The PDK used here is IHP SG13G2 with a modified .lib file: the timing, capacitance and power values were changed, while the .lef, .gds and wire RC files are unchanged. All results below are for the modified .lib, and differ from what the original PDK gives.

==> src/rtl/router_pkg.sv <==
// router_pkg: shared types for the per-channel router packet FIFO.
// Holds default widths, the read-side packet FSM states and the stored entry
// layout {hdr, data} at the default byte width.
package router_pkg;

  localparam int DATA_W_DEF  = 8;  // default payload byte width
  localparam int LEN_LSB_DEF = 2;  // header length field is data[DATA_W-1:LEN_LSB]

  typedef enum logic {
    RD_IDLE   = 1'b0,  // waiting for a header byte
    RD_IN_PKT = 1'b1   // inside a packet, counting payload + parity
  } rd_state_t;

  typedef struct packed {
    logic                  hdr;
    logic [DATA_W_DEF-1:0] data;
  } entry_t;

endpackage

==> src/rtl/router_fifo_mem.sv <==
// router_fifo_mem: reset-free dual-port storage array for the packet FIFO.
// Ports: clock; write port wr_en/wr_addr/wr_data (synchronous write);
//        read port rd_en/rd_addr -> rd_data (registered, holds when rd_en=0).
module router_fifo_mem #(
  parameter int WIDTH = 9,
  parameter int DEPTH = 16
) (
  input  logic                     clock,
  input  logic                     wr_en,
  input  logic [$clog2(DEPTH)-1:0] wr_addr,
  input  logic [WIDTH-1:0]         wr_data,
  input  logic                     rd_en,
  input  logic [$clog2(DEPTH)-1:0] rd_addr,
  output logic [WIDTH-1:0]         rd_data
);

  logic [WIDTH-1:0] mem [DEPTH];

  always_ff @(posedge clock) begin
    if (wr_en) mem[wr_addr] <= wr_data;
    if (rd_en) rd_data <= mem[rd_addr];
  end

endmodule

==> src/rtl/router_pkt_fifo.sv <==
// router_pkt_fifo: packet-aware byte FIFO for one router output channel.
// Ports: clock/reset (async, active-high)/soft_reset; write side write_enb,
//        lfd_state (header tag), data_in; read side read_enb -> data_out,
//        dout_valid, sop, eop (1-cycle latency); status empty/full/
//        almost_full/almost_empty/level; pulses overflow/underflow/pkt_err/timeout.
module router_pkt_fifo
  import router_pkg::*;
#(
  parameter int DATA_W    = DATA_W_DEF,
  parameter int DEPTH     = 16,
  parameter int LEN_LSB   = LEN_LSB_DEF,
  parameter int AF_THRESH = DEPTH - 2,
  parameter int AE_THRESH = 2,
  parameter int TIMEOUT   = 30
) (
  input  logic                     clock,
  input  logic                     reset,
  input  logic                     soft_reset,
  input  logic                     write_enb,
  input  logic                     lfd_state,
  input  logic [DATA_W-1:0]        data_in,
  input  logic                     read_enb,
  output logic [DATA_W-1:0]        data_out,
  output logic                     dout_valid,
  output logic                     sop,
  output logic                     eop,
  output logic                     empty,
  output logic                     full,
  output logic                     almost_full,
  output logic                     almost_empty,
  output logic [$clog2(DEPTH):0]   level,
  output logic                     overflow,
  output logic                     underflow,
  output logic                     pkt_err,
  output logic                     timeout
);

  localparam int AW = $clog2(DEPTH);
  localparam int LW = AW + 1;
  localparam int RW = DATA_W - LEN_LSB + 1;
  localparam int TW = (TIMEOUT > 1) ? $clog2(TIMEOUT + 1) : 1;

  typedef struct packed {
    logic              hdr;
    logic [DATA_W-1:0] data;
  } fifo_entry_t;

  logic [AW-1:0] wr_ptr, rd_ptr;
  logic [TW-1:0] timer;
  rd_state_t     state, state_nxt;
  logic [RW-1:0] remaining, remaining_nxt;
  fifo_entry_t   wr_entry, rd_entry;
  logic          wr_ok, rd_ok, tmo_hit, flush;

  assign empty        = (level == '0);
  assign full         = (level == LW'(DEPTH));
  assign almost_full  = (level >= LW'(AF_THRESH));
  assign almost_empty = (level <= LW'(AE_THRESH));

  // Auto-flush fires on the edge that would complete TIMEOUT idle cycles.
  assign tmo_hit = (TIMEOUT != 0) && !empty && !read_enb && (timer == TW'(TIMEOUT - 1));
  assign flush   = soft_reset | tmo_hit;

  // Gating uses the pre-edge level, so write-at-full is rejected even with a read.
  assign wr_ok = write_enb & ~full & ~flush;
  assign rd_ok = read_enb & ~empty & ~flush;

  assign wr_entry = '{hdr: lfd_state, data: data_in};

  router_fifo_mem #(
    .WIDTH(DATA_W + 1),
    .DEPTH(DEPTH)
  ) u_mem (
    .clock  (clock),
    .wr_en  (wr_ok),
    .wr_addr(wr_ptr),
    .wr_data(wr_entry),
    .rd_en  (rd_ok),
    .rd_addr(rd_ptr),
    .rd_data(rd_entry)
  );

  assign data_out = dout_valid ? rd_entry.data : '0;

  always_ff @(posedge clock or posedge reset) begin
    if (reset) begin
      wr_ptr <= '0;
      rd_ptr <= '0;
      level  <= '0;
      timer  <= '0;
    end else if (flush) begin
      wr_ptr <= '0;
      rd_ptr <= '0;
      level  <= '0;
      timer  <= '0;
    end else begin
      if (wr_ok) wr_ptr <= wr_ptr + 1'b1;
      if (rd_ok) rd_ptr <= rd_ptr + 1'b1;
      level <= level + LW'(wr_ok) - LW'(rd_ok);
      timer <= (!empty && !read_enb) ? timer + 1'b1 : '0;
    end
  end

  always_ff @(posedge clock or posedge reset) begin
    if (reset) begin
      dout_valid <= 1'b0;
      overflow   <= 1'b0;
      underflow  <= 1'b0;
      timeout    <= 1'b0;
    end else begin
      dout_valid <= rd_ok;
      overflow   <= write_enb & full & ~flush;
      underflow  <= read_enb & empty & ~flush;
      timeout    <= tmo_hit & ~soft_reset;
    end
  end

  // The packet FSM judges the byte currently on data_out against the state
  // left by earlier bytes, so sop/eop/pkt_err line up with the delivered byte
  // while the registered memory read keeps the header bit off the
  // critical path. The state absorbs that byte on the following edge.
  always_ff @(posedge clock or posedge reset) begin
    if (reset) begin
      state     <= RD_IDLE;
      remaining <= '0;
    end else if (flush) begin
      state     <= RD_IDLE;
      remaining <= '0;
    end else begin
      state     <= state_nxt;
      remaining <= remaining_nxt;
    end
  end

  always_comb begin
    state_nxt     = state;
    remaining_nxt = remaining;
    sop           = 1'b0;
    eop           = 1'b0;
    pkt_err       = 1'b0;
    if (dout_valid) begin
      if (rd_entry.hdr) begin
        // A header inside a packet truncates it and starts a new one.
        sop           = 1'b1;
        pkt_err       = (state == RD_IN_PKT);
        state_nxt     = RD_IN_PKT;
        remaining_nxt = RW'(rd_entry.data[DATA_W-1:LEN_LSB]) + 1'b1;
      end else if (state == RD_IN_PKT) begin
        remaining_nxt = remaining - 1'b1;
        if (remaining == RW'(1)) begin
          eop       = 1'b1;
          state_nxt = RD_IDLE;
        end
      end else begin
        pkt_err = 1'b1;
      end
    end
  end

endmodule

==> config.mk <==
export PLATFORM = ihp-sg13g2
export DESIGN_NAME = router_pkt_fifo
export DESIGN_NICKNAME = d
export VERILOG_FILES = /design/src/rtl/router_pkg.sv /design/src/rtl/router_fifo_mem.sv /design/src/rtl/router_pkt_fifo.sv
export SDC_FILE = /design/constraint.sdc
export NUM_CORES = 1
export LEC_CHECK = 0
export BUFFER_PORTS_ARGS = -buffer_cell sg13g2_buf_2
export CORE_MARGIN = 20
export CORE_UTILIZATION = 61
export CTS_CLUSTER_SIZE = 5
export DETAILED_ROUTE_END_ITERATION = 6
export LIB_FILES = /design/modified/sg13g2_stdcell_typ_1p20V_25C.lib
export PLACE_DENSITY = 0.82
export SLEW_MARGIN = 0
export SYNTH_ARGS = -nofsm -noshare
export SYNTH_HDL_FRONTEND = slang
export SYNTH_SLANG_ARGS = --single-unit
==> constraint.sdc <==
create_clock -name clock -period 1.5 [get_ports clock]
set_clock_uncertainty 0.15 [all_clocks]
set_input_delay 0 -clock clock [delete_from_list [all_inputs] [get_ports clock]]
set_output_delay 0 -clock clock [all_outputs]
set_load 0.005 [all_outputs]
==> ihp-sg13g2_excerpts/config.mk <==
# Some lines of ihp-sg13g2/config.mk
# A value set with ?= is a default, which the design's own settings replace.
export DONT_USE_CELLS += \
sg13g2_lgcp_1 \
sg13g2_sighold \
sg13g2_slgcp_1 \
sg13g2_dfrbp_2
export CORE_MARGIN ?= 17.5
export PLACE_DENSITY ?= 0.65
export MIN_ROUTING_LAYER    ?= Metal2
export MAX_ROUTING_LAYER    ?= Metal5
==> ihp-sg13g2_excerpts/tech.lef <==
# Some lines of ihp-sg13g2/lef/sg13g2_tech.lef
LAYER Metal1
  TYPE ROUTING ;
  DIRECTION HORIZONTAL ;
  PITCH 0.42 ;
  WIDTH 0.16 ;
END Metal1
LAYER Metal2
  TYPE ROUTING ;
  DIRECTION VERTICAL ;
  PITCH 0.48 ;
  WIDTH 0.20 ;
END Metal2
LAYER Metal3
  TYPE ROUTING ;
  DIRECTION HORIZONTAL ;
  PITCH 0.42 ;
  WIDTH 0.20 ;
END Metal3
LAYER Metal4
  TYPE ROUTING ;
  DIRECTION VERTICAL ;
  PITCH 0.48 ;
  WIDTH 0.20 ;
END Metal4
LAYER Metal5
  TYPE ROUTING ;
  DIRECTION HORIZONTAL ;
  PITCH 0.42 ;
  WIDTH 0.20 ;
END Metal5
# Some lines of ihp-sg13g2/lef/sg13g2_stdcell.lef
SITE CoreSite
  CLASS CORE ;
  SIZE 0.48 BY 3.78 ;
END CoreSite
==> ihp-sg13g2_excerpts/setRC.tcl <==
# Some lines of ihp-sg13g2/setRC.tcl
# kohm/um and pF/um, for estimates until the routed wires are extracted.
set_layer_rc -layer Metal2 -resistance 2.53519E-03 -capacitance 1.69121E-04
set_layer_rc -layer Metal3 -resistance 1.54329E-03 -capacitance 1.82832E-04
set_layer_rc -layer Metal4 -resistance 6.31424E-04 -capacitance 1.66454E-04
set_layer_rc -layer Metal5 -resistance 6.84051E-04 -capacitance 8.57431E-05
set_wire_rc -signal -resistance 2.07259E-03 -capacitance 1.73072E-04
set_wire_rc -clock -resistance 2.48603E-03 -capacitance 1.44812E-04
==> ihp-sg13g2_excerpts/modified/cells.lib <==
/* Modified .lib (not the original IHP SG13G2 values) */
/* An excerpt, not the whole library; the values are the modified ones that the flow read. Cells:
   for some kinds of gate, the type with the most total area after synthesis of run 1. Some cells of
   the worst setup path after synthesis of run 1 are included. Some of that path's arcs have their
   delay table, with only the index points near the path's slews and loads. Of an arc's conditions,
   only those that set its delay on the path are kept. The other tables are samples, cut to their
   first index points. Other cells, attributes and tables are omitted. */
/* /design/modified/sg13g2_stdcell_typ_1p20V_25C.lib (modified) */
library (sg13g2_stdcell_typ_1p20V_25C) {
  delay_model : table_lookup;
  capacitive_load_unit (1,pf);
  leakage_power_unit : "1pW";
  time_unit : "1ns";
  voltage_unit : "1V";
  input_threshold_pct_fall : 50;
  input_threshold_pct_rise : 50;
  nom_voltage : 1.2;
  output_threshold_pct_fall : 50;
  output_threshold_pct_rise : 50;
  slew_lower_threshold_pct_fall : 20;
  slew_lower_threshold_pct_rise : 20;
  slew_upper_threshold_pct_fall : 80;
  slew_upper_threshold_pct_rise : 80;
  power_lut_template (POWER_7x7ds1) {
    variable_1 : input_transition_time;
    variable_2 : total_output_net_capacitance;
  }
  lu_table_template (TIMING_DELAY_7x7ds1) {
    variable_1 : input_net_transition;
    variable_2 : total_output_net_capacitance;
  }
  power_lut_template (passive_POWER_7x1ds1) {
    variable_1 : input_transition_time;
  }
  cell (sg13g2_a21oi_1) {
    area : 9.072;
    cell_leakage_power : 69.831;
    pin (Y) {
      direction : "output";
      function : "!((A1*A2)+B1)";
      timing () {
        related_pin : "A1";
        timing_sense : negative_unate;
        timing_type : combinational;
        cell_rise (TIMING_DELAY_7x7ds1) {
          index_1 ("0.0186, 0.0966, 0.174");
          index_2 ("0.001, 0.0234");
          values ( \
            "0.0384664, 0.146536", \
            "0.0595712, 0.173153", \
            "0.071124, 0.195531" \
          );
        }
      }
    }
    pin (A1) {
      direction : "input";
      capacitance : 0.00331531;
      rise_capacitance : 0.00328451;
      fall_capacitance : 0.00334611;
    }
    pin (A2) {
      direction : "input";
      capacitance : 0.00335444;
      rise_capacitance : 0.0034054;
      fall_capacitance : 0.00330348;
    }
    pin (B1) {
      direction : "input";
      capacitance : 0.00316612;
      rise_capacitance : 0.00324368;
      fall_capacitance : 0.00308857;
    }
  }
  cell (sg13g2_and2_1) {
    area : 9.072;
    cell_leakage_power : 144.491;
    pin (X) {
      direction : "output";
      function : "(A*B)";
      timing () {
        related_pin : "A";
        timing_sense : positive_unate;
        timing_type : combinational;
        cell_rise (TIMING_DELAY_7x7ds1) {
          index_1 ("0.0186, 0.0966");
          index_2 ("0.001, 0.0234, 0.039");
          values ( \
            "0.0570158, 0.116171, 0.153755", \
            "0.084699, 0.144691, 0.18221" \
          );
        }
      }
    }
    pin (A) {
      direction : "input";
      capacitance : 0.00279682;
      rise_capacitance : 0.00279881;
      fall_capacitance : 0.00279481;
    }
    pin (B) {
      direction : "input";
      capacitance : 0.00278973;
      rise_capacitance : 0.00284845;
      fall_capacitance : 0.00273101;
    }
  }
  cell (sg13g2_buf_2) {
    area : 9.072;
    pin (X) {
      direction : "output";
      function : "A";
      timing () {
        related_pin : "A";
        timing_sense : positive_unate;
        timing_type : combinational;
        cell_rise (TIMING_DELAY_7x7ds1) {
          index_1 ("0.0186, 0.0966");
          index_2 ("0.001, 0.0468, 0.078, 0.1296, 0.216");
          values ( \
            "0.035323, 0.0795073, 0.107079, 0.152408, 0.228258", \
            "0.0589103, 0.103775, 0.131317, 0.176615, 0.252319" \
          );
        }
      }
    }
    pin (A) {
      direction : "input";
      capacitance : 0.00330027;
      rise_capacitance : 0.00335538;
      fall_capacitance : 0.00324516;
    }
  }
  cell (sg13g2_buf_4) {
    area : 14.5152;
    cell_leakage_power : 229.401;
    pin (X) {
      direction : "output";
      function : "A";
      internal_power () {
        related_pin : "A";
        rise_power (POWER_7x7ds1) {
          index_1 ("0.0186, 0.0966, 0.174");
          index_2 ("0.001, 0.0936");
          values ( \
            "0.0233201, 0.0256224", \
            "0.0229784, 0.024584", \
            "0.0233372, 0.0242557" \
          );
        }
      }
    }
    pin (A) {
      direction : "input";
      capacitance : 0.00466471;
      rise_capacitance : 0.00486259;
      fall_capacitance : 0.00446684;
    }
  }
  cell (sg13g2_dfrbpq_1) {
    area : 48.9888;
    cell_leakage_power : 454.359;
    pin (Q) {
      direction : "output";
      function : "IQ";
      timing () {
        related_pin : "CLK";
        timing_sense : non_unate;
        timing_type : rising_edge;
        cell_rise (TIMING_DELAY_7x7ds1) {
          index_1 ("0.0186, 0.0966");
          index_2 ("0.001, 0.0234");
          values ( \
            "0.109418, 0.155089", \
            "0.135718, 0.181791" \
          );
        }
      }
    }
    pin (CLK) {
      direction : "input";
      capacitance : 0.00315744;
      rise_capacitance : 0.00338506;
      fall_capacitance : 0.00289187;
      internal_power () {
        rise_power (passive_POWER_7x1ds1) {
          index_1 ("0.0186, 0.0966, 0.174");
          values ( \
            "0.0156865, 0.0151379, 0.0151754" \
          );
        }
      }
    }
    pin (D) {
      direction : "input";
      capacitance : 0.00161837;
      rise_capacitance : 0.00160686;
      fall_capacitance : 0.00162988;
    }
    pin (RESET_B) {
      direction : "input";
      capacitance : 0.00579879;
      rise_capacitance : 0.00581011;
      fall_capacitance : 0.00578935;
    }
    ff (IQ,IQN) {
      clear : "RESET_B'";
      clocked_on : "CLK";
      next_state : "D";
    }
  }
  cell (sg13g2_inv_1) {
    area : 5.4432;
    cell_leakage_power : 52.9227;
    pin (Y) {
      direction : "output";
      function : "!(A)";
      timing () {
        related_pin : "A";
        timing_sense : negative_unate;
        timing_type : combinational;
        cell_rise (TIMING_DELAY_7x7ds1) {
          index_1 ("0.0186, 0.0966, 0.174");
          index_2 ("0.001, 0.0234");
          values ( \
            "0.0199478, 0.08235", \
            "0.0386384, 0.123558", \
            "0.0479755, 0.156199" \
          );
        }
      }
    }
    pin (A) {
      direction : "input";
      capacitance : 0.00392841;
      rise_capacitance : 0.0039993;
      fall_capacitance : 0.00385752;
    }
  }
  cell (sg13g2_mux2_1) {
    area : 18.144;
    cell_leakage_power : 162.584;
    pin (X) {
      direction : "output";
      function : "(!S*A0)+(S*A1)";
      timing () {
        related_pin : "A1";
        timing_sense : positive_unate;
        timing_type : combinational;
        cell_fall (TIMING_DELAY_7x7ds1) {
          index_1 ("0.0186, 0.0966");
          index_2 ("0.001, 0.0234, 0.039");
          values ( \
            "0.0999033, 0.176921, 0.215564", \
            "0.132535, 0.21057, 0.249413" \
          );
        }
      }
      internal_power () {
        related_pin : "S";
        rise_power (POWER_7x7ds1) {
          index_1 ("0.0186, 0.0966, 0.174");
          index_2 ("0.001, 0.0234");
          values ( \
            "0.0100752, 0.0104977", \
            "0.00997383, 0.0103749", \
            "0.0099392, 0.0102617" \
          );
        }
      }
    }
    pin (A0) {
      direction : "input";
      capacitance : 0.00261372;
      rise_capacitance : 0.00265363;
      fall_capacitance : 0.0025738;
    }
    pin (A1) {
      direction : "input";
      capacitance : 0.00271153;
      rise_capacitance : 0.00275129;
      fall_capacitance : 0.00267178;
    }
    pin (S) {
      direction : "input";
      capacitance : 0.00474729;
      rise_capacitance : 0.00479079;
      fall_capacitance : 0.00470379;
    }
  }
  cell (sg13g2_mux4_1) {
    area : 38.1024;
    pin (X) {
      direction : "output";
      function : "(A0*(!S0*!S1))+(A1*(S0*!S1))+(A2*(!S0*S1))+(A3*(S0*S1))";
      timing () {
        related_pin : "A3";
        timing_sense : positive_unate;
        timing_type : combinational;
        cell_fall (TIMING_DELAY_7x7ds1) {
          index_1 ("0.0186, 0.0966");
          index_2 ("0.001, 0.0234");
          values ( \
            "0.176795, 0.260169", \
            "0.208295, 0.291523" \
          );
        }
      }
      timing () {
        related_pin : "S0";
        timing_sense : negative_unate;
        timing_type : combinational;
        when : "(A2 * !A3 * S1)";
        cell_fall (TIMING_DELAY_7x7ds1) {
          index_1 ("0.0186, 0.0966, 0.174");
          index_2 ("0.001, 0.0234");
          values ( \
            "0.20068, 0.284052", \
            "0.241461, 0.324688", \
            "0.267476, 0.350612" \
          );
        }
      }
    }
    pin (A0) {
      direction : "input";
      capacitance : 0.00261546;
      rise_capacitance : 0.00265633;
      fall_capacitance : 0.00257458;
    }
    pin (A1) {
      direction : "input";
      capacitance : 0.00259416;
      rise_capacitance : 0.00263252;
      fall_capacitance : 0.0025558;
    }
    pin (A2) {
      direction : "input";
      capacitance : 0.00261419;
      rise_capacitance : 0.00265343;
      fall_capacitance : 0.00257494;
    }
    pin (A3) {
      direction : "input";
      capacitance : 0.00267224;
      rise_capacitance : 0.00271039;
      fall_capacitance : 0.00263409;
    }
    pin (S0) {
      direction : "input";
      capacitance : 0.00775385;
      rise_capacitance : 0.00924082;
      fall_capacitance : 0.00626689;
    }
    pin (S1) {
      direction : "input";
      capacitance : 0.00471697;
      rise_capacitance : 0.0047689;
      fall_capacitance : 0.00466503;
    }
  }
  cell (sg13g2_nand4_1) {
    area : 10.8864;
    cell_leakage_power : 75.0889;
    pin (Y) {
      direction : "output";
      function : "!(A*B*C*D)";
      timing () {
        related_pin : "A";
        timing_sense : negative_unate;
        timing_type : combinational;
        cell_rise (TIMING_DELAY_7x7ds1) {
          index_1 ("0.0186, 0.0966, 0.174");
          index_2 ("0.001, 0.0234, 0.039");
          values ( \
            "0.0209859, 0.0698793, 0.103172", \
            "0.0404445, 0.103178, 0.137476", \
            "0.0501051, 0.129733, 0.167855" \
          );
        }
      }
    }
    pin (A) {
      direction : "input";
      capacitance : 0.00284232;
      rise_capacitance : 0.00287345;
      fall_capacitance : 0.00281118;
    }
    pin (B) {
      direction : "input";
      capacitance : 0.00298024;
      rise_capacitance : 0.00307591;
      fall_capacitance : 0.00288455;
    }
    pin (C) {
      direction : "input";
      capacitance : 0.00299878;
      rise_capacitance : 0.00310704;
      fall_capacitance : 0.00289052;
    }
    pin (D) {
      direction : "input";
      capacitance : 0.00296935;
      rise_capacitance : 0.00309006;
      fall_capacitance : 0.00284865;
    }
  }
  cell (sg13g2_nor2_1) {
    area : 7.2576;
    cell_leakage_power : 90.3866;
    pin (Y) {
      direction : "output";
      function : "!(A+B)";
      timing () {
        related_pin : "A";
        timing_sense : negative_unate;
        timing_type : combinational;
        cell_rise (TIMING_DELAY_7x7ds1) {
          index_1 ("0.0186, 0.0966, 0.174");
          index_2 ("0.001, 0.0234, 0.039");
          values ( \
            "0.0285246, 0.117584, 0.178633", \
            "0.0446152, 0.138747, 0.200002", \
            "0.0533582, 0.157213, 0.21925" \
          );
        }
      }
    }
    pin (A) {
      direction : "input";
      capacitance : 0.00343597;
      rise_capacitance : 0.00340376;
      fall_capacitance : 0.00346817;
    }
    pin (B) {
      direction : "input";
      capacitance : 0.00329854;
      rise_capacitance : 0.00338183;
      fall_capacitance : 0.00321523;
    }
  }
  cell (sg13g2_o21ai_1) {
    area : 9.072;
    cell_leakage_power : 97.5128;
    pin (Y) {
      direction : "output";
      function : "!((A1+A2)*B1)";
      timing () {
        related_pin : "A1";
        timing_sense : negative_unate;
        timing_type : combinational;
        cell_rise (TIMING_DELAY_7x7ds1) {
          index_1 ("0.0186, 0.0966");
          index_2 ("0.001, 0.0234");
          values ( \
            "0.0447838, 0.14983", \
            "0.0638834, 0.171541" \
          );
        }
      }
    }
    pin (A1) {
      direction : "input";
      capacitance : 0.00475389;
      rise_capacitance : 0.00488449;
      fall_capacitance : 0.00462328;
    }
    pin (A2) {
      direction : "input";
      capacitance : 0.00471025;
      rise_capacitance : 0.00497383;
      fall_capacitance : 0.00444666;
    }
    pin (B1) {
      direction : "input";
      capacitance : 0.00452558;
      rise_capacitance : 0.00465246;
      fall_capacitance : 0.00439869;
    }
  }
  cell (sg13g2_or3_2) {
    area : 14.5152;
    cell_leakage_power : 151.643;
    pin (X) {
      direction : "output";
      function : "(A+B+C)";
      timing () {
        related_pin : "A";
        timing_sense : positive_unate;
        timing_type : combinational;
        cell_rise (TIMING_DELAY_7x7ds1) {
          index_1 ("0.0186, 0.0966, 0.174");
          index_2 ("0.001, 0.0468, 0.078");
          values ( \
            "0.0446812, 0.0888756, 0.115232", \
            "0.070947, 0.115565, 0.141845", \
            "0.0897654, 0.135601, 0.161804" \
          );
        }
      }
    }
    pin (A) {
      direction : "input";
      capacitance : 0.00349068;
      rise_capacitance : 0.00350187;
      fall_capacitance : 0.00347948;
    }
    pin (B) {
      direction : "input";
      capacitance : 0.00340408;
      rise_capacitance : 0.00345105;
      fall_capacitance : 0.00335711;
    }
    pin (C) {
      direction : "input";
      capacitance : 0.00323556;
      rise_capacitance : 0.00336825;
      fall_capacitance : 0.00310287;
    }
  }
  cell (sg13g2_tiehi) {
    area : 7.2576;
    cell_leakage_power : 48.7755;
    pin (L_HI) {
      direction : "output";
      function : "1";
    }
  }
  cell (sg13g2_xor2_1) {
    area : 14.5152;
    cell_leakage_power : 131.22;
    pin (X) {
      direction : "output";
      function : "(A^B)";
      timing () {
        related_pin : "A";
        timing_sense : non_unate;
        timing_type : combinational;
        cell_rise (TIMING_DELAY_7x7ds1) {
          index_1 ("0.0186, 0.0966, 0.174");
          index_2 ("0.001, 0.0234, 0.039");
          values ( \
            "0.0393466, 0.127747, 0.188292", \
            "0.0585175, 0.149924, 0.210666", \
            "0.0702495, 0.168592, 0.229843" \
          );
        }
      }
    }
    pin (A) {
      direction : "input";
      capacitance : 0.00787102;
      rise_capacitance : 0.0079647;
      fall_capacitance : 0.00777733;
    }
    pin (B) {
      direction : "input";
      capacitance : 0.00703579;
      rise_capacitance : 0.00714697;
      fall_capacitance : 0.0069246;
    }
  }
}
Results with the modified .lib:
# Cells and area after synthesis of run 1, for the excerpt's cell types
# synth_cell_usage
cell,count,total_area_um2
dfrbpq_1,183,8965.0
mux2_1,155,2812.3
mux4_1,45,1714.6
buf_4,18,261.3
nand4_1,23,250.4
nor2_1,34,246.8
xor2_1,14,203.2
and2_1,20,181.4
a21oi_1,11,99.8
buf_2,11,99.8
o21ai_1,9,81.6
inv_1,6,32.7
or3_2,1,14.5
tiehi,1,7.3
other types (23),112,1177.4
total,643,16148.0

# Cell delays on the worst setup path before layout of run 1
# OpenSTA, ideal clock, no wires.
# synth_path_start
kind,flip-flop to flip-flop
launch_clk_at_ns,0.0000
# synth_path_arcs
cell,pins,edge_in_out,input_transition_ns,load_pF,arc_delay_ns,out_arrival_ns
dfrbpq_1,CLK -> Q,rise -> rise,0.0000,0.0034,0.1079,0.1079
buf_2,A -> X,rise -> rise,0.0183,0.0177,0.0513,0.1593
buf_2,A -> X,rise -> rise,0.0298,0.0924,0.1232,0.2825
mux4_1,S0 -> X,rise -> fall,0.1236,0.0026,0.2566,0.5391
mux4_1,A3 -> X,fall -> fall,0.0393,0.0027,0.1914,0.7305
mux2_1,A1 -> X,fall -> fall,0.0409,0.0016,0.1114,0.8419
# synth_capture
t_arrival_ns,0.8419
t_required_ns,1.2643
path_slack_ns,0.4225

Results with the modified .lib:
==> run_results.csv, run 1 <==
group,metric,value,unit
status,status,"finished with violations",
status,violations,"fanout limit",
layout,final_util,75.01,%
grt,grt_pass1_wl,42720,um
route,drc,0,
placement,port_buffers,37,
timing,tightest_slew,0.5120,ns
route,dr_total_vias,5596,
worst_setup_path,worstSetupPathType,"reg2reg",
logic_synthesis,netlist.area_leader.share,55.52,%
route,routed_wl,27000,um
route,first_pass_iters,4,
layout,drive_gt1_share,14.10,%
floorplanning,top_level_ports,38,
power,p_leak,449.5,nW
worst_setup_path,r2r_start,"level[2]",
grt,grt.total_usage,8.893,%
timing,fmaxAchievable,0.6919,GHz
timing,min_period,1.445,ns
timing,tns,0,ns
route,drt.antenna.violating_nets,0,
floorplanning,die_area,41090,sq um
worst_setup_path,cp-start-kind,"flop",
timing,maxSlewHeadroom,79.58,%
worst_setup_path,worst-path-max-fanout,7,
logic_synthesis,synth_cell_types,37,
floorplanning,die_h,202.7,um
logic_synthesis,ys_top_cells_by_area,"dfrbpq_1 (56%), mux2_1 (17%), mux4_1 (11%)",
logic_synthesis,ys_warn_count,1,
logic_synthesis,synthCells,643,
grt,antenna_found_initial,0,
layout,fill_cells,970,
logic_synthesis,avgSynthCellArea,25.11,sq um
floorplanning,taps,0,
logic_synthesis,seq_area_frac_synth,55.52,%
floorplanning,fp.dieW,202.7,um
hold_path,min_to,"u_mem.mem[4][8]",
layout,nNetsFinal,922,
clock_tree,htree_levels,5,
clock_tree,cts_root_buf,"buf_8",
logic_synthesis,synth_top_cell_by_area,"dfrbpq_1",
route,avgViaCountPerCell,6.116,
worst_setup_path,critPathCaptureType,"flop",
placement,dp_hpwl,19620,um
placement,gp_congestion,0.5244,
floorplanning,fp-row-count,42,
clock_tree,cts_buffers,49,
layout,num_antenna_cells,0,
clock_tree,cts_num_sinks,183,
timing,finalCritPeriodShare,96.35,%
hold_path,hold_start,"lfd_state",
worst_setup_path,r2r_end,"u_mem.mem[9][1]",
clock_tree,cts_tree,"done",
floorplanning,start_util,62.69,%
worst_setup_path,worstPathRequired,1.51,ns
timing,drv_fanout,1,
worst_setup_path,reg2reg_depth,7,
power,powerDensity,915.0,nW/um^2
run,drv_cap,0,
grt,grt_overflow_total,0,
hold_path,hp-class,"in2reg",
logic_synthesis,syn_area,16150,sq um
route,drt_iter0_drc,298,
timing,rsz0062_at_grt,"no",
timing,slew_viol_final,0,
layout,area_growth,19.64,%
clock_tree,cts.clk_slew.worst_paths,0.02,ns
route,routedWlPerCell,29.50,um
worst_setup_path,reg2reg_slack,0.05,ns
floorplanning,core_area,25760,sq um
hold_path,hold_depth,3,
worst_setup_path,cp.arrival,1.45,ns
clock_tree,clkLatencyLatePin,0.24,ns
clock_tree,clock_tree.buffer_depth,3,
power,ir_worst_vdd,0.005303,V
timing,hold_viol_final,0,
timing,setup_viol,0,
grt,grt_max_degree,17,
logic_synthesis,ys_ff_latch,183,
grt,grt_pass1_vias,6134,
clock_tree,post-cts-setup-buffer-count,0,
[repair_timing]
action,CTS,global route
gates resized for setup,0,0
hold endpoints to repair,186,0
hold buffers,20,0
endpoints found under the setup margin,0,0
[synth_stat cells (all sizes together)]
library cell / instances
nor4: 2
mux2: 155
nand4: 23
o21ai: 9
tiehi: 1
a221oi: 2
nor3: 11
buf: 69
and3: 1
or3: 1
inv: 7
a21oi: 11
a22oi: 4
nand3b: 2
nor2: 34
nor2b: 12
xor2: 14
nand3: 9
a21o: 2
nand2b: 8
and2: 21
nand2: 10
xnor2: 7
dfrbpq: 183
mux4: 45
[report_power, final]
part	internal, mW	switching (mW)
Combinational	0.704	0.456
Clock	4.26	1.75
Sequential	10.3	0.236
Total	15.2	2.44
[logic make-up (layout without fill, tap and decap cells)]
group | Yosys count | in the layout | synth area share (%)
mux | 200 | 200 | 28.03
flops | 183 | 183 | 55.52
simple gates | 134 | 134 | 7.618
buf+inv | 76 | 196 | 5.157
compound gates | 28 | 28 | 1.741
xor+xnor | 21 | 21 | 1.888
other cells | 1 | 153 | 0.04494
[flip-flops by register name, indices dropped and copies added, names as in the netlist]
name,cells
rd_ptr,4
timeout,1
underflow,1
state,1
overflow,1
u_mem.rd_data,9
level,5
timer,5
wr_ptr,4
dout_valid,1
u_mem.mem,144
remaining,7
[cell usage in the layout (no fill, tap or decap), drive strengths merged]
master	n
a21o	2
a21oi	11
a221oi	2
a22oi	4
and2	21
and3	1
buf	169
dfrbpq	183
dlygate4sd3	20
inv	7
mux2	155
mux4	45
nand2	10
nand2b	8
nand3	9
nand3b	2
nand4	23
nor2	34
nor2b	12
nor3	11
nor4	2
o21ai	9
or3	1
tiehi	153
xnor2	7
xor2	14
[worst max-delay path by stage]
stage / to / startpoint / slack, ns
finish: u_mem.mem[9][1] / level[2] / 0.05
detailed placement: u_mem.mem[11][0] / level[2] / 0.11
global placement: u_mem.mem[11][0] / level[2] / 0.13
CTS: u_mem.mem[9][0] / level[2] / 0.09
floorplan: u_mem.rd_data[2] / rd_ptr[1] / 0.42
global route: u_mem.mem[11][0] / level[2] / 0.005
[metal layers]
metal / vias up / global-route usage (%) / routed length (um)
Metal1: 2894 / - / -
Metal2: 2578 / 22.38 / 14610
Metal3: 117 / 14.00 / 11720
Metal4: 7 / 0.1070 / 633
Metal5: - / 0 / 39
[critical path: stages, from the launching register on]
cell	delay [ns]
dfrbpq_1	0.14
nor3_2	0.09
and2_2	0.13
or3_2	0.09
buf_2	0.07
nand4_1	0.41
buf_2	0.14
mux2_1	0.14
[final cells by class]
cell class	instances	area, sq um	share of cell area, %
Sequential cell	183	8965	46.40
Inverter	7	39.92	0.2066
Clock buffer	58	1586	8.208
Tie cell	153	1110	5.748
Timing Repair Buffer	131	1276	6.602
Multi-Input combinational cell	383	6343	32.83
[metrics by stage]
stage	cell area [sq um]	std cells	power [mW]	worst slack (ns)	hold WS, ns
after CTS	19320	915	17.71	0.08571	0.004563
after detailed placement	17410	837	11.67	0.1129	0.004920
after global placement	17410	837	11.62	0.1337	0.002308
after global routing	19320	915	18.05	0.005102	0.01696
after floorplan	17250	795	11.38	0.4225	-0.06394
final	19320	915	17.68	0.05479	0.02691
Power figures use the tool's default switching activity.
==> run 2: changes to the inputs <==
--- a/config.mk
+++ b/config.mk
@@ -5,6 +5,7 @@
 export SDC_FILE = /design/constraint.sdc
 export NUM_CORES = 1
 export LEC_CHECK = 0
+export ABC_CLOCK_PERIOD_IN_PS = 1500
 export BUFFER_PORTS_ARGS = -buffer_cell sg13g2_buf_2
 export CORE_MARGIN = 20
 export CORE_UTILIZATION = 61
@@ -12,6 +13,7 @@
 export DETAILED_ROUTE_END_ITERATION = 6
 export LIB_FILES = /design/modified/sg13g2_stdcell_typ_1p20V_25C.lib
 export PLACE_DENSITY = 0.82
+export REMOVE_ABC_BUFFERS = 1
 export SLEW_MARGIN = 0
 export SYNTH_ARGS = -nofsm -noshare
 export SYNTH_HDL_FRONTEND = slang
Results with the modified .lib:
==> run 2 against run 1 <==
Compared with the run above: the flow still finishes with violations (fanout limit); sequential cell count unchanged; total power is essentially flat; cell count increased by 1.2%; sequential share of layout area down 0.11 points; via count rose by 2.1%; hold slack lost 0.018 ns; first-iteration DRC count is 6.4% lower; routed wire length rose by 4.4%; global-route usage grew 0.31 points; register-to-register slack improved by 0.05 ns; highest routed layer unchanged; critical path type unchanged; combinational power about the same; clock-buffer cell count is the same.
==> run_results.csv, run 2 (synthesis results as in run 1) <==
group,metric,value,unit
status,violations,"fanout limit",
floorplanning,core_area,25760,sq um
floorplanning,die_h,202.7,um
status,status,"finished with violations",
clock_tree,cts_root_buf,"buf_8",
timing,rsz0062_at_grt,"no",
worst_setup_path,worstSetupPathType,"reg2reg",
worst_setup_path,cp_top_family,"multiplexers",
placement,place_inst,847,
grt,grt_overflow_total,0,
clock_tree,cts_tree,"done",
hold_path,hold_start,"data_in[2]",
route,avgViaCountPerCell,6.170,
timing,finalCritPeriodShare,92.76,%
route,dr_total_vias,5713,
run,drv_cap,0,
worst_setup_path,r2r_start,"rd_ptr[1]",
layout,largest_register,"u_mem.mem",
power,ir_worst_vdd,0.007489,V
grt,grt_util_metal4,0.2033,%
power,switching_share,13.77,%
placement,gp_congestion,0.5172,
worst_setup_path,path_common_cell,"mux4_1",
grt,grt_pass1_vias,6072,
worst_setup_path,r2r_end,"u_mem.rd_data[0]",
route,drt.antenna.violating_nets,0,
clock_tree,cts_resized,0,
worst_setup_path,worstPathRequired,1.51,ns
clock_tree,cts_num_sinks,183,
floorplanning,fp.dieW,202.7,um
power,powerDensity,912.6,nW/um^2
grt,grt.total_usage,9.200,%
power,p_int,15.24,mW
power,totalPowerFinal,17.67,mW
layout,top_regs,"u_mem.mem (144), u_mem.rd_data (9), remaining (7)",
power,comb_power_share,6.6,%
floorplanning,fp-row-count,42,
power,clkPwrFrac,33.9,%
grt,use_metal3,13.70,%
timing,maxSlewHeadroom,80.14,%
floorplanning,start_util,62.69,%
route,drc,0,
worst_setup_path,critPathSlowestCell,"mux4_1",
layout,final_util,75.18,%
route,routed_wl,28180,um
floorplanning,taps,0,
worst_setup_path,critPathCaptureType,"flop",
floorplanning,top_level_ports,38,
timing,hold_viol_final,0,
power,p_seq_share,59.5,%
power,p_leak,451.2,nW
placement,port_buffers,37,
worst_setup_path,worst-path-max-fanout,7,
route,routedWlPerCell,30.44,um
clock_tree,cts_buffers,49,
grt,use_metal2,24.08,%
timing,tightest_slew,0.4981,ns
layout,mostFrequentLayoutCell,"dfrbpq_1",
layout,area_growth,19.92,%
layout,largest_register_ffs,144,
clock_tree,htree_levels,5,
hold_path,min_to,"u_mem.mem[6][2]",
layout,num_antenna_cells,0,
grt,antenna_found_initial,0,
worst_setup_path,cp.arrival,1.40,ns
worst_setup_path,reg2reg_slack,0.11,ns
clock_tree,clock_tree.buffer_depth,3,
timing,fmaxAchievable,0.7187,GHz
layout,drive_gt1_share,11.99,%
layout,fin_cells,926,
hold_path,hold_depth,3,
layout,layout_common_cells,"dfrbpq_1 (183), mux2_1 (155), tiehi (153), buf_1 (77), buf_2 (51)",
route,drt_iter0_drc,279,
route,first_pass_iters,5,
timing,setup_ws,0.1086,ns
worst_setup_path,reg2reg_depth,5,
timing,drv_fanout,1,
timing,min_period,1.391,ns
hold_path,hp-class,"in2reg",
worst_setup_path,cp-start-kind,"flop",
worst_setup_path,crit_path_max_incr_delay,0.29,ns
worst_setup_path,crit_chain,"buf_2 -> buf_1 -> mux4_1 -> mux4_1 -> mux2_1",
floorplanning,die_area,41090,sq um
placement,dp_hpwl,20970,um
grt,grt_pass1_wl,43810,um
power,p_switching,2.433,mW
layout,nNetsFinal,933,
grt,busiest_layer,"Metal2",
clock_tree,cts.clk_slew.worst_paths,0.02,ns
grt,grt_max_degree,17,
clock_tree,clkLatencyLatePin,0.24,ns
placement,dp_slack,0.09397,ns
worst_setup_path,path_buf_inv,2,
timing,setup_viol,0,
timing,slew_viol_final,0,
[run 2: worst reg2reg max path, stage by stage, from the launching register on]
cell and delay [ns]:
dfrbpq_1 0.25, buf_2 0.13, buf_1 0.14, mux4_1 0.29
mux4_1 0.21, mux2_1 0.13
[run 2: per-layer routing]
metal,vias to the layer above,wire length [um]
Metal1,2924,-
Metal2,2637,15600
Metal5,-,8
Metal4,2,902
Metal3,150,11670
[run 2: timing repair]
| action | in CTS | in global routing |
|---|---|---|
| hold buffers | 21 | 0 |
| setup buffers | 0 | 0 |
| hold endpoints to repair | 165 | 0 |
[run 2: through the flow]
stage               cell area, sq um  setup TNS (ns)  hold slack, ns
floorplan                      16460          -2.147        -0.06380
global placement               17440               0        0.001915
detailed placement             17440               0       0.0001746
CTS                            19370               0       0.0002928
global route                   19370               0        0.008777
finish                         19370               0        0.009310
[run 2: worst max path at each step]
| stage | endpoint | from | cells after the start | slack [ns] |
|---|---|---|---|---|
| after floorplan | u_mem.rd_data[8] | rd_ptr[1] | 3 | -0.24 |
| after global placement | u_mem.rd_data[0] | rd_ptr[1] | 5 | 0.14 |
| after detailed placement | u_mem.rd_data[0] | rd_ptr[1] | 5 | 0.09 |
| after CTS | u_mem.rd_data[0] | rd_ptr[1] | 5 | 0.1 |
| after global routing | u_mem.rd_data[0] | rd_ptr[1] | 5 | 0.04 |
| final | u_mem.rd_data[0] | rd_ptr[1] | 5 | 0.11 |
[run 2: final cells by class]
class,count,area (sq um)
sequential,183,8965
tie,153,1110
multi-input combinational,383,6343
timing repair buffer,142,1321
inverter,7,39.92
clock buffer,58,1586
fill,931,6392
[run 2: power by group through the flow]
stage,registers (mW),logic [mW],clock network [mW]
2_1_floorplan,10.5,0.796,0
4_1_cts,10.5,1.16,6.02
5_1_grt,10.5,1.25,6.23
3_5_place_dp,10.6,1.10,0
6_report,10.5,1.16,6.00
3_3_place_gp,10.5,1.07,0
==> run 3: changes to the inputs <==
--- a/config.mk
+++ b/config.mk
@@ -8,11 +8,12 @@
 export ABC_CLOCK_PERIOD_IN_PS = 1500
 export BUFFER_PORTS_ARGS = -buffer_cell sg13g2_buf_2
 export CORE_MARGIN = 20
-export CORE_UTILIZATION = 61
+export CORE_UTILIZATION = 62
+export CTS_BUF_LIST = sg13g2_buf_2
 export CTS_CLUSTER_SIZE = 5
 export DETAILED_ROUTE_END_ITERATION = 6
 export LIB_FILES = /design/modified/sg13g2_stdcell_typ_1p20V_25C.lib
-export PLACE_DENSITY = 0.82
+export PLACE_DENSITY = 0.84
 export REMOVE_ABC_BUFFERS = 1
 export SLEW_MARGIN = 0
 export SYNTH_ARGS = -nofsm -noshare
Results with the modified .lib:
==> run 3 against run 2 <==
Compared with the run above: the run still ends with fanout limit unresolved; clock-buffer cell count stayed put; routed wire length decreased by 0.16%; setup slack worse by 0.034 ns; sequential share of layout area rose by 1.9 points; final area fell by 3.9%; critical path depth grew 2; sequential cell count stayed put; non-clock buffer count rose by 12; largest power group unchanged.
==> run_results.csv, run 3 (synthesis results as in run 1) <==
group,metric,value,unit
status,status,"finished with violations",
status,violations,"fanout limit",
clock_tree,post-cts-setup-buffer-count,0,
placement,placed_area,17530,sq um
grt,grt_overflow_total,0,
floorplanning,taps,0,
timing,finalHoldWorstSlack,0.02709,ns
clock_tree,htree_levels,5,
clock_tree,cts_num_sinks,183,
layout,largest_register_ffs,144,
hold_path,hp-class,"in2reg",
floorplanning,die_h,201.4,um
worst_setup_path,critPathCaptureType,"flop",
route,drt_iter0_drc,287,
power,p_leak,418.8,nW
floorplanning,fp.dieW,201.4,um
power,powerDensity,745.6,nW/um^2
route,wl_metal3,11970,um
worst_setup_path,worstPathRequired,1.55,ns
placement,dp_hpwl,20860,um
clock_tree,cts.clk_slew.worst_paths,0.05,ns
layout,final_util,74.68,%
worst_setup_path,worstSetupPathType,"reg2reg",
clock_tree,clock_tree.buffer_depth,3,
worst_setup_path,startpoint,"level[3]",
placement,place_inst,846,
power,ir_worst_vdd,0.008171,V
run,drv_cap,0,
route,dr_total_vias,5752,
layout,layout_common_cells,"dfrbpq_1 (183), mux2_1 (155), tiehi (153), buf_2 (106), buf_1 (64)",
layout,num_antenna_cells,0,
clock_tree,cts_buffers,49,
clock_tree,cts_root_buf,"buf_2",
timing,setup_viol,0,
route,first_pass_iters,4,
worst_setup_path,r2r_end,"u_mem.mem[11][0]",
timing,hold_viol_final,0,
layout,mostFrequentLayoutCell,"dfrbpq_1",
placement,port_buffers,37,
route,metal2_length,15200,um
layout,fin_cells,938,
layout,nNetsFinal,945,
layout,largest_register,"u_mem.mem",
timing,maxSlewHeadroom,82.04,%
floorplanning,fp-row-count,41,
floorplanning,core_area,24920,sq um
worst_setup_path,crit_end,"u_mem.mem[11][0]",
timing,rsz0062_at_grt,"no",
route,routedWlPerCell,30.00,um
route,drc,0,
grt,antenna_found_initial,0,
grt,grt_pass1_wl,43180,um
timing,tightest_slew,0.4503,ns
worst_setup_path,cp_top_family,"simple AND/OR/NAND/NOR gates",
worst_setup_path,path_depth,7,
layout,area_growth,15.25,%
clock_tree,cts_tree,"done",
layout,top_regs,"u_mem.mem (144), u_mem.rd_data (9), remaining (7)",
timing,drv_fanout,1,
worst_setup_path,cp-start-kind,"flop",
timing,tns,0,ns
worst_setup_path,crit_path_max_incr_delay,0.24,ns
floorplanning,start_util,64.80,%
timing,finalCritPeriodShare,95.05,%
timing,slew_viol_final,0,
layout,drive_gt1_share,13.11,%
route,routed_wl,28140,um
timing,fmaxAchievable,0.7014,GHz
placement,gp_congestion,0.4771,
worst_setup_path,critPathSlowestCell,"nand4_1",
worst_setup_path,r2r_start,"level[3]",
worst_setup_path,reg2reg_depth,7,
grt,grt_max_degree,17,
route,route.metal4.wl,870,um
timing,min_period,1.426,ns
grt,grt.total_usage,9.380,%
route,drt.antenna.violating_nets,0,
route,avgViaCountPerCell,6.132,
layout,fill_cells,986,
layout,finish.instance_area,18610,sq um
worst_setup_path,path_buf_inv,2,
grt,grt_pass1_vias,6101,
clock_tree,clkLatencyLatePin,0.29,ns
worst_setup_path,cp.arrival,1.48,ns
worst_setup_path,crit_chain,"nor3_2 -> and2_2 -> or3_2 -> buf_1 -> nand4_1 -> mux2_1 -> dlygate4sd3_1",
worst_setup_path,reg2reg_slack,0.07,ns
floorplanning,die_area,40560,sq um
floorplanning,top_level_ports,38,
worst_setup_path,worst-path-max-fanout,6,
==> run 3: cell count changes in the layout (fill, tap and decap cells not counted) <==
cell,delta
buf_2,+55
buf_16,-16
dlygate4sd3_1,+13
buf_8,-28
buf_1,-13
buf_4,+1
==> run 3: how the worst min path moves through the flow <==
stage,depth (start not counted),start,slack (ns),to
detailed placement,1,underflow,0.002,underflow
CTS,4,soft_reset,0.004,rd_ptr[3]
floorplan,2,soft_reset,-0.06,timeout
global placement,1,overflow,0.003,overflow
global route,4,data_in[0],0.01,u_mem.mem[8][0]
finish,6,soft_reset,0.03,level[4]
==> run 3: worst reg2reg max path: stages (launching register included) <==
cell and delay (ns):
dfrbpq_1 0.15, nor3_2 0.09, and2_2 0.12, or3_2 0.08, buf_1 0.07, nand4_1 0.24, mux2_1 0.20, dlygate4sd3_1 0.24
==> run 3: report_power, final <==
| part | internal, mW | switching (mW) |
|---|---|---|
| clock | 0.995 | 1.22 |
| sequential | 10.2 | 0.233 |
| combinational | 0.743 | 0.472 |
| total | 11.9 | 1.93 |
==> run 3: metal layers <==
layer / global-route usage [%] / share of wire, % / vias to the layer above
Metal3: 14.44 / 43 / 127
Metal1: - / - / 2924
Metal5: 0 / 0.36 / -
Metal4: 0.1543 / 3.1 / 5
Metal2: 23.97 / 54 / 2696
==> run 3: what timing repair did <==
action	4_1_cts	5_1_grt
endpoints found under the hold margin	199	2
hold buffers	32	2
resized for setup	0	0
==> run 3: cell type report <==
type | count | area (sq um) | share of cell area (%)
clock buffers | 58 | 526.2 | 2.827
flip-flops and latches | 183 | 8965 | 48.17
multi-input cells | 383 | 6343 | 34.08
inverters | 7 | 39.92 | 0.2145
repair buffers | 154 | 1626 | 8.735
tie cells | 153 | 1110 | 5.967
==> run 3: metrics by stage <==
stage | power, mW | setup WS, ns
after floorplan | 11.31 | -0.2394
after global placement | 11.61 | 0.1905
after detailed placement | 11.67 | 0.1841
after CTS | 13.86 | 0.08900
after global routing | 14.20 | 0.01737
final | 13.88 | 0.07418
